===== src/rtl/commit_trace_monitor.sv =====
// Run-control and commit-trace monitor: records the last DEPTH retired
// instructions and halts the run on a halt-PC commit, cycle budget or stall watchdog.
module commit_trace_monitor #(
  parameter int unsigned     PC_W        = 32,
  parameter int unsigned     DEPTH       = 16,
  parameter logic [PC_W-1:0] HALT_PC     = 'h400,
  parameter int unsigned     MAX_CYCLES  = 1000,
  parameter int unsigned     STALL_LIMIT = 64,
  parameter int unsigned     CNT_W       = 32,
  localparam int unsigned    AW          = $clog2(DEPTH)
) (
  input  logic             clk,
  input  logic             rst,
  input  logic             clear,
  input  logic             commit_valid,
  input  logic [PC_W-1:0]  commit_pc,
  input  logic [31:0]      commit_inst,
  input  logic [4:0]       commit_rd,
  input  logic             commit_we,
  input  logic [PC_W-1:0]  commit_wdata,
  input  logic [AW-1:0]    trace_idx,
  output logic [PC_W-1:0]  trace_pc,
  output logic [31:0]      trace_inst,
  output logic [4:0]       trace_rd,
  output logic             trace_we,
  output logic [PC_W-1:0]  trace_wdata,
  output logic [AW:0]      trace_count,
  output logic             halt,
  output logic             freeze,
  output logic [1:0]       halt_cause,
  output logic [CNT_W-1:0] cycle_count,
  output logic [CNT_W-1:0] commit_count
);

  typedef enum logic {RUN, HALTED} state_t;

  state_t           state;
  logic [AW-1:0]    wr_ptr;
  logic [AW:0]      count_q;
  logic [CNT_W-1:0] cyc_q;
  logic [CNT_W-1:0] com_q;
  logic [CNT_W-1:0] idle_q;
  logic [1:0]       cause_q;

  logic [PC_W-1:0]  mem_pc    [DEPTH];
  logic [31:0]      mem_inst  [DEPTH];
  logic [4:0]       mem_rd    [DEPTH];
  logic             mem_we    [DEPTH];
  logic [PC_W-1:0]  mem_wdata [DEPTH];

  logic [CNT_W-1:0] cyc_next;
  logic [CNT_W-1:0] idle_next;
  logic             pc_hit;
  logic             cyc_hit;
  logic             wd_hit;
  logic             accept;

  always_comb begin
    cyc_next  = cyc_q + CNT_W'(1);
    idle_next = commit_valid ? '0 : idle_q + CNT_W'(1);
    pc_hit    = commit_valid && (commit_pc == HALT_PC);
    cyc_hit   = (MAX_CYCLES != 0) && (cyc_next == CNT_W'(MAX_CYCLES));
    wd_hit    = (STALL_LIMIT != 0) && (idle_next == CNT_W'(STALL_LIMIT));
    accept    = (state == RUN) && !clear && commit_valid;
  end

  always_ff @(posedge clk or posedge rst) begin
    if (rst) begin
      state   <= RUN;
      wr_ptr  <= '0;
      count_q <= '0;
      cyc_q   <= '0;
      com_q   <= '0;
      idle_q  <= '0;
      cause_q <= '0;
    end else if (clear) begin
      state   <= RUN;
      wr_ptr  <= '0;
      count_q <= '0;
      cyc_q   <= '0;
      com_q   <= '0;
      idle_q  <= '0;
      cause_q <= '0;
    end else if (state == RUN) begin
      cyc_q  <= cyc_next;
      idle_q <= idle_next;
      if (commit_valid) begin
        wr_ptr <= wr_ptr + AW'(1);
        com_q  <= com_q + CNT_W'(1);
        if (count_q != (AW+1)'(DEPTH))
          count_q <= count_q + (AW+1)'(1);
      end
      // Priority order decides which single cause is recorded.
      if (pc_hit) begin
        state   <= HALTED;
        cause_q <= 2'd1;
      end else if (cyc_hit) begin
        state   <= HALTED;
        cause_q <= 2'd2;
      end else if (wd_hit) begin
        state   <= HALTED;
        cause_q <= 2'd3;
      end
    end
  end

  // Storage is not reset; trace_count masks stale entries.
  always_ff @(posedge clk) begin
    if (accept) begin
      mem_pc[wr_ptr]    <= commit_pc;
      mem_inst[wr_ptr]  <= commit_inst;
      mem_rd[wr_ptr]    <= commit_rd;
      mem_we[wr_ptr]    <= commit_we;
      mem_wdata[wr_ptr] <= commit_wdata;
    end
  end

  logic [AW-1:0] rd_ptr;
  logic          rd_ok;

  always_comb begin
    rd_ptr      = wr_ptr - count_q[AW-1:0] + trace_idx;
    rd_ok       = {1'b0, trace_idx} < count_q;
    trace_pc    = '0;
    trace_inst  = '0;
    trace_rd    = '0;
    trace_we    = 1'b0;
    trace_wdata = '0;
    if (rd_ok) begin
      trace_pc    = mem_pc[rd_ptr];
      trace_inst  = mem_inst[rd_ptr];
      trace_rd    = mem_rd[rd_ptr];
      trace_we    = mem_we[rd_ptr];
      trace_wdata = mem_wdata[rd_ptr];
    end
  end

  assign halt         = (state == HALTED);
  assign freeze       = halt;
  assign halt_cause   = cause_q;
  assign trace_count  = count_q;
  assign cycle_count  = cyc_q;
  assign commit_count = com_q;

endmodule


===== config.mk =====
export PLATFORM = asap7
export DESIGN_NAME = commit_trace_monitor
export DESIGN_NICKNAME = d
export VERILOG_FILES = /design/src/rtl/commit_trace_monitor.sv
export SDC_FILE = /design/constraint.sdc
export NUM_CORES = 2
export LEC_CHECK = 0
export BUFFER_PORTS_ARGS = -buffer_cell BUFx4_ASAP7_75t_R
export CORE_ASPECT_RATIO = 0.6
export CORE_MARGIN = 1
export CORE_UTILIZATION = 58
export CORNER = BC
export CTS_BUF_LIST = BUFx8_ASAP7_75t_R
export DETAILED_ROUTE_END_ITERATION = 8
export PLACE_DENSITY = 0.76
export SLEW_MARGIN = 20
export SYNTH_ARGS = -nofsm -noshare
export SYNTH_HDL_FRONTEND = slang
export SYNTH_SLANG_ARGS = --single-unit

===== constraint.sdc =====
# times in ps, capacitances in fF
create_clock -name clk -period 396 [get_ports clk]
set_clock_uncertainty 20 [all_clocks]
set_input_delay 19.8 -clock clk [delete_from_list [all_inputs] [get_ports clk]]
set_output_delay 19.8 -clock clk [all_outputs]
set_load 2 [all_outputs]

# ---- Yosys cells after proc, flatten, opt, wreduce, memory -nomap -nowiden
# Memory sizes are Yosys's and may differ from the RTL's.
# Cells that the tools add are included.
dict set report totals {
  output_inout_bits 175
  elab_cells 68
  latch_bits 0
  mem_bits_ro 0
  regBits 108
  ram_bits 1632
  memories 5
  inputBits 110
}
# name depth width read_ports rd_ports_with_merged_regs wr line
set mem_list {}
lappend mem_list {mem_inst 16 32 1 0 1 46} ;# logic [31:0] mem_inst [DEPTH];
lappend mem_list {mem_pc 16 32 1 0 1 45} ;# logic [PC_W-1:0] mem_pc [DEPTH];
lappend mem_list {mem_wdata 16 32 1 0 1 49} ;# logic [PC_W-1:0] mem_wdata [DEPTH];
lappend mem_list {mem_rd 16 5 1 0 1 47} ;# logic [4:0] mem_rd [DEPTH];
lappend mem_list {mem_we 16 1 1 0 1 48} ;# logic mem_we [DEPTH];
dict set report op_classes {
  n_bitwise 1
  reduce_logical 10
  n_addsub 7
  order_cmp 1
  n_mux 32
  n_eq_ne 5
  shifts 0
  n_div 0
  multipliers 0
}
# operator count
set ops {}
lappend ops {{2-to-1 mux 32 bit} 11}
lappend ops {{adder 32 x 1 -> 32 bit (second input constant)} 3}
lappend ops {{equality test 32 x 10 -> 1 bit (second input constant)} 1}
lappend ops {{equality test 32 x 11 -> 1 bit (second input constant)} 1}
lappend ops {{equality test 32 x 7 -> 1 bit (second input constant)} 1}
lappend ops {{2-to-1 mux 5 bit} 5}
lappend ops {{2-to-1 mux 4 bit} 3}
lappend ops {{2-to-1 mux 2 bit} 5}
lappend ops {{2-to-1 mux 1 bit} 8}
lappend ops {{adder 5 x 1 -> 5 bit (second input constant)} 1}
lappend ops {{less-than comparator 4 x 5 -> 1 bit} 1}
lappend ops {{!= test 5 bit (second input constant)} 1}
lappend ops {{adder 4 x 1 -> 4 bit (second input constant)} 1}
lappend ops {{adder 4 bit} 1}
lappend ops {{AND reduction 2 bit} 2}
lappend ops {{nonzero test 2 bit} 2}
lappend ops {{nonzero test 4 bit} 1}
lappend ops {{subtractor 4 bit} 1}
lappend ops {{logical AND 1 bit} 3}
lappend ops {{AND reduction 3 bit} 1}
lappend ops {{!= test 2 bit (second input constant)} 1}
lappend ops {{logical NOT 1 bit} 1}
lappend ops {{inverter 1 bit} 1}

# ---- Depth between registers and ports, before layout
dict set report depth {
  word_depth 8
  mapped_depth 12
  ltp_nobuf 9
}

# ---- Least setup slack after synthesis
# OpenSTA, ideal clock, no wires.
dict set report synth_timing {
  kind {register -> output}
  start {register count_q[1], in the netlist trace_count[1]}
  end {output port trace_wdata[10]}
  setup_slack_ps -30.0
  arrival_ps 386.2
  stages_incl_launch_ff 12
  path_cell_list {DFFASRHQNx1 -> INVx1 -> FAx1 -> FAx1 -> INVx1 -> BUFx2 -> BUFx2 -> BUFx2 -> OA21x2 -> OAI21x1 -> OA211x2 -> OA21x2}
}
dict set report synth_via {
  elab_chain_len 4
}
# item line
set synth_rtl {}
lappend synth_rtl {{start, declared} 39} ;# logic [AW:0] count_q;
lappend synth_rtl {{start signal, assigned} 91} ;# count_q <= count_q + (AW+1)'(1);
lappend synth_rtl {{subtractor 4 bit} 122} ;# rd_ptr = wr_ptr - count_q[AW-1:0] + trace_idx;
lappend synth_rtl {{adder 4 bit} 122}
lappend synth_rtl {{memory (16 x 32 bit)} --}
lappend synth_rtl {{2-to-1 mux 32 bit *} 129} ;# if (rd_ok) begin
lappend synth_rtl {{end, declared} 26} ;# output logic [PC_W-1:0] trace_wdata,
# Mark *: on every way between the ends. The rest lies on a longest branch, timed or not.

# ---- Final worst setup path
dict set report layout_timing {
  start {register count_q[1], in the netlist trace_count[1]}
  end {output port trace_rd[1]}
}
dict set report layout_via {
  elab_chain_len 4
}
# item line
set layout_rtl {}
lappend layout_rtl {{subtractor 4 bit} 122}
lappend layout_rtl {{adder 4 bit} 122}
lappend layout_rtl {{memory (16 x 5 bit)} --}
lappend layout_rtl {{2-to-1 mux 5 bit *} 129}
lappend layout_rtl {{end, declared} 24} ;# output logic [4:0] trace_rd,
# Marks and branches as above.

==> results.py <==
metrics = {
    "worst_setup_path": {
        "rr_startpoint": "idle_q[1]",
        "crit_arrival_ps": 460,
        "crit_family": "buffers and inverters",
        "r2r_slack_ps": 29,
        "rr_worst_depth": 8,
        "critPathMaxStageDelay_ps": 46,
        "rr_endpoint": "halt_cause[1]",
        "worstSetupStartpoint": "trace_count[1]",
        "cp_slowest_cell": "DFFASRHQNx1",
        "crit_required_ps": 356,
        "worst_setup_path_end_kind": "output pin",
        "worst-path-buf-inv": 5,
        "start_kind": "register",
        "crit_type": "reg2out",
        "crit_chain": "INVx2 > FAx1 > BUFx3 > FAx1 > BUFx5 > BUFx6f > OA211x2 > OR3x1 > OA211x2 > OA21x2 > BUFx4",
        "cp_max_fo": 32,
    },
    "global_route": {
        "overflow": 0,
        "grt_pass1_wl_um": 44500,
        "track_usage_pct": 15.6,
        "grt_max_degree": 65,
        "grt_pass1_vias": 78200,
    },
    "synthesis": {
        "ys_ff_latch": 1740,
        "synth_top_cell_area_share_pct": 40.2,
        "synth.area.top_cells": "DFFHQNx1 40%, AO21x1 15%, NOR2x1 12%, OA211x2 6.1%, BUFx2 5.1%",
        "synth.avg_cell_area_um2": 0.127,
        "synth_top_flop_cell": "DFFHQNx1",
        "async_reset_ff_share_pct": 6.21,
        "synth_top_cells_by_count": "2065 x AO21x1, 1662 x NOR2x1, 1632 x DFFHQNx1",
        "yosys_warnings": 1,
        "synth.distinct_cells": 43,
        "yosysTopAreaCell": "DFFHQNx1",
        "yosysMostFrequentCell": "AO21x1",
        "netlist_area_mm2": 0.00119,
        "syn_inst": 9316,
        "yosysSeqAreaShare_pct": 43.6,
    },
    "timing": {
        "max_clock_freq_ghz": 2.00,
        "tightest_slew_ps": 176,
        "hold_viol": 0,
        "setup_viol": 102,
        "finalMaxSlewViolations": 0,
        "max-slew-margin-rel_pct": 45.1,
        "post-route-period-util_pct": 126,
        "rsz0062_at_grt": "yes",
        "worst_slack_ps": -104,
        "period_needed_ps": 500,
        "hold_slack_ps": 13.9,
    },
    "route": {
        "wl_m3_um": 14000,
        "viasPerCell": 8.12,
        "wirelength_m2_um": 10900,
        "drtPass1Iterations": 4,
        "drtAntennaViolNets": 0,
        "remaining_drc_errors": 0,
        "vias": 89000,
        "routed_wl_um": 30000,
        "wire_per_inst_um": 2.74,
        "wl_m4_um": 4300,
        "drt_iter0_markers": 2355,
    },
    "worst_hold_path": {
        "min_from": "commit_inst[10]",
        "min_to": "mem_inst[9][10]",
        "hold_path.class": "in2reg",
        "hold_depth": 8,
    },
    "clocking": {
        "numCtsBuffers": 188,
        "clk_pin_slew_ps": 13,
        "htreeDepth": 4,
        "clk_latency_ps": 97,
        "cts_sinks": 1740,
        "tritoncts": "done",
        "cts_root_buf": "BUFx8",
        "cts_buffer_depth": 4,
    },
    "finish": {
        "nets": 10600,
        "design_area_mm2": 0.00134,
        "utilization_pct": 66.2,
        "antennaDiodeCount": 0,
        "drive_gt1_share_pct": 31.5,
        "area_growth_pct": 13.5,
    },
    "power": {
        "power_uw": 20200,
        "power_density_mw_per_mm2": 15000,
        "p_leak_uw": 0.880,
        "worst_ir_drop_vdd_mv": 4.85,
    },
    "placed_design": {
        "placed_cell_area_mm2": 0.00121,
        "numPortBuffers": 284,
        "dpl.hpwl_um": 18400,
        "gp_congestion": 0.602,
    },
    "floorplan": {
        "dieArea_mm2": 0.00223,
        "start_util_pct": 58.3,
        "rows": 129,
        "die_y_um": 37.0,
        "die_w_um": 60.4,
        "boundaryPins": 285,
        "coreArea_mm2": 0.00203,
    },
    "outcome": {
        "violations": "negative setup slack",
        "status": "complete, but fails checks",
    },
    "job": {
        "maxCapViolCount": 0,
    },
}
-- cell usage in the layout (no fill, tap or decap), types with 8 or more instances in the layout --
master / n
TIEHIx1: 108
OAI21x1: 237
OA21x2: 227
OR4x1: 47
BUFx6f: 214
OR2x2: 28
NOR2x1: 1656
BUFx2: 907
OR3x1: 164
NAND2x1: 434
XNOR2x2: 43
AND2x2: 439
BUFx3: 281
OA211x2: 619
BUFx8: 247
DFFASRHQNx1: 108
DFFHQNx1: 1632
AND3x4: 8
BUFx4: 220
BUFx12f: 39
AO21x1: 2065
INVx2: 12
INVx1: 576
BUFx4f: 15
OAI22x1: 14
AND3x1: 36
OR5x1: 19
AOI21x1: 108
-- layer usage --
metal / GRT usage (%) / share of wire, %
M2: 39.0 / 36
M3: 30.4 / 47
M4: 4.29 / 14
M5: 2.52 / 2.5
M6: 0 / 0.033
M7: 0 / 0
-- registers in the layout, indices dropped and copies added (netlist names) --
signal	count
mem_inst	512
mem_pc	512
mem_wdata	512
mem_rd	80
commit_count	32
cycle_count	32
idle_q	32
mem_we	16
trace_count	5
wr_ptr	4
halt_cause	2
freeze	1
-- tightest hold or removal path, cell delays in order --
cell and delay [ps]:
BUFx2 10, BUFx2 12, BUFx2 12, BUFx4 17, BUFx2 13, BUFx2 12, BUFx2 23, AO21x1 21
-- cells by family (layout without fill, tap and decap cells) --
group / count (synthesis) / count (layout) / synth area share [%]
AO/OA/AOI/OAI: 3295 / 3295 / 27.2
adder cells (fa/ha/maj): 7 / 7 / 0.102
buffers and inverters: 1363 / 2520 / 7.16
flip-flops: 1740 / 1740 / 43.6
AND/OR/NAND/NOR: 2862 / 2862 / 21.3
XOR/XNOR: 48 / 49 / 0.652
other: 1 / 108 / 0.00369
-- worst max path at each step --
stage	cells after the start	end	slack [ps]
2_1_floorplan	11	trace_wdata[23]	-2
5_1_grt	13	trace_pc[17]	-120
4_1_cts	12	trace_pc[17]	-108
3_3_place_gp	11	trace_wdata[24]	-9
3_5_place_dp	12	trace_wdata[0]	-12
6_report	11	trace_rd[1]	-104
-- timing repair --
item | CTS | global route
hold buffers | 907 | 0
endpoints found under the hold margin | 1841 | 0
pin swaps | 75 | 69
resized for setup | 160 | 132
gates cloned | 13 | 13
endpoints found under the setup margin | 102 | 102
setup buffers | 17 | 37
-- report_power, final --
group / total (uW) / internal [uW] / leakage, uW / switching [uW]
combinational: 6670 / 3570 / 0.616 / 3100
clock: 5260 / 2850 / 0.0392 / 2410
sequential: 8300 / 7700 / 0.225 / 594
-- through the flow --
stage / setup TNS [ps] / setup WS (ps) / cells
final: -9547 / -104 / 11000
after global routing: -11429 / -120 / 11000
after CTS: -10412 / -108 / 10900
after detailed placement: -161 / -11.7 / 9660
after global placement: -101 / -8.83 / 9660
after floorplan: -126 / -1.53 / 9423
-- final cells by class --
class                   instances  area (um2)
fillers                      9914         687
repair inverters                1      0.0875
well taps                     389        11.3
tie cells                     108        4.72
multi-input cells            6213         585
repair buffers               1679         157
clock inverters                78        3.95
flip-flops and latches       1740         517
clock buffers                 247        43.2
inverters                     515        22.7
Power figures use the tool's default switching activity.
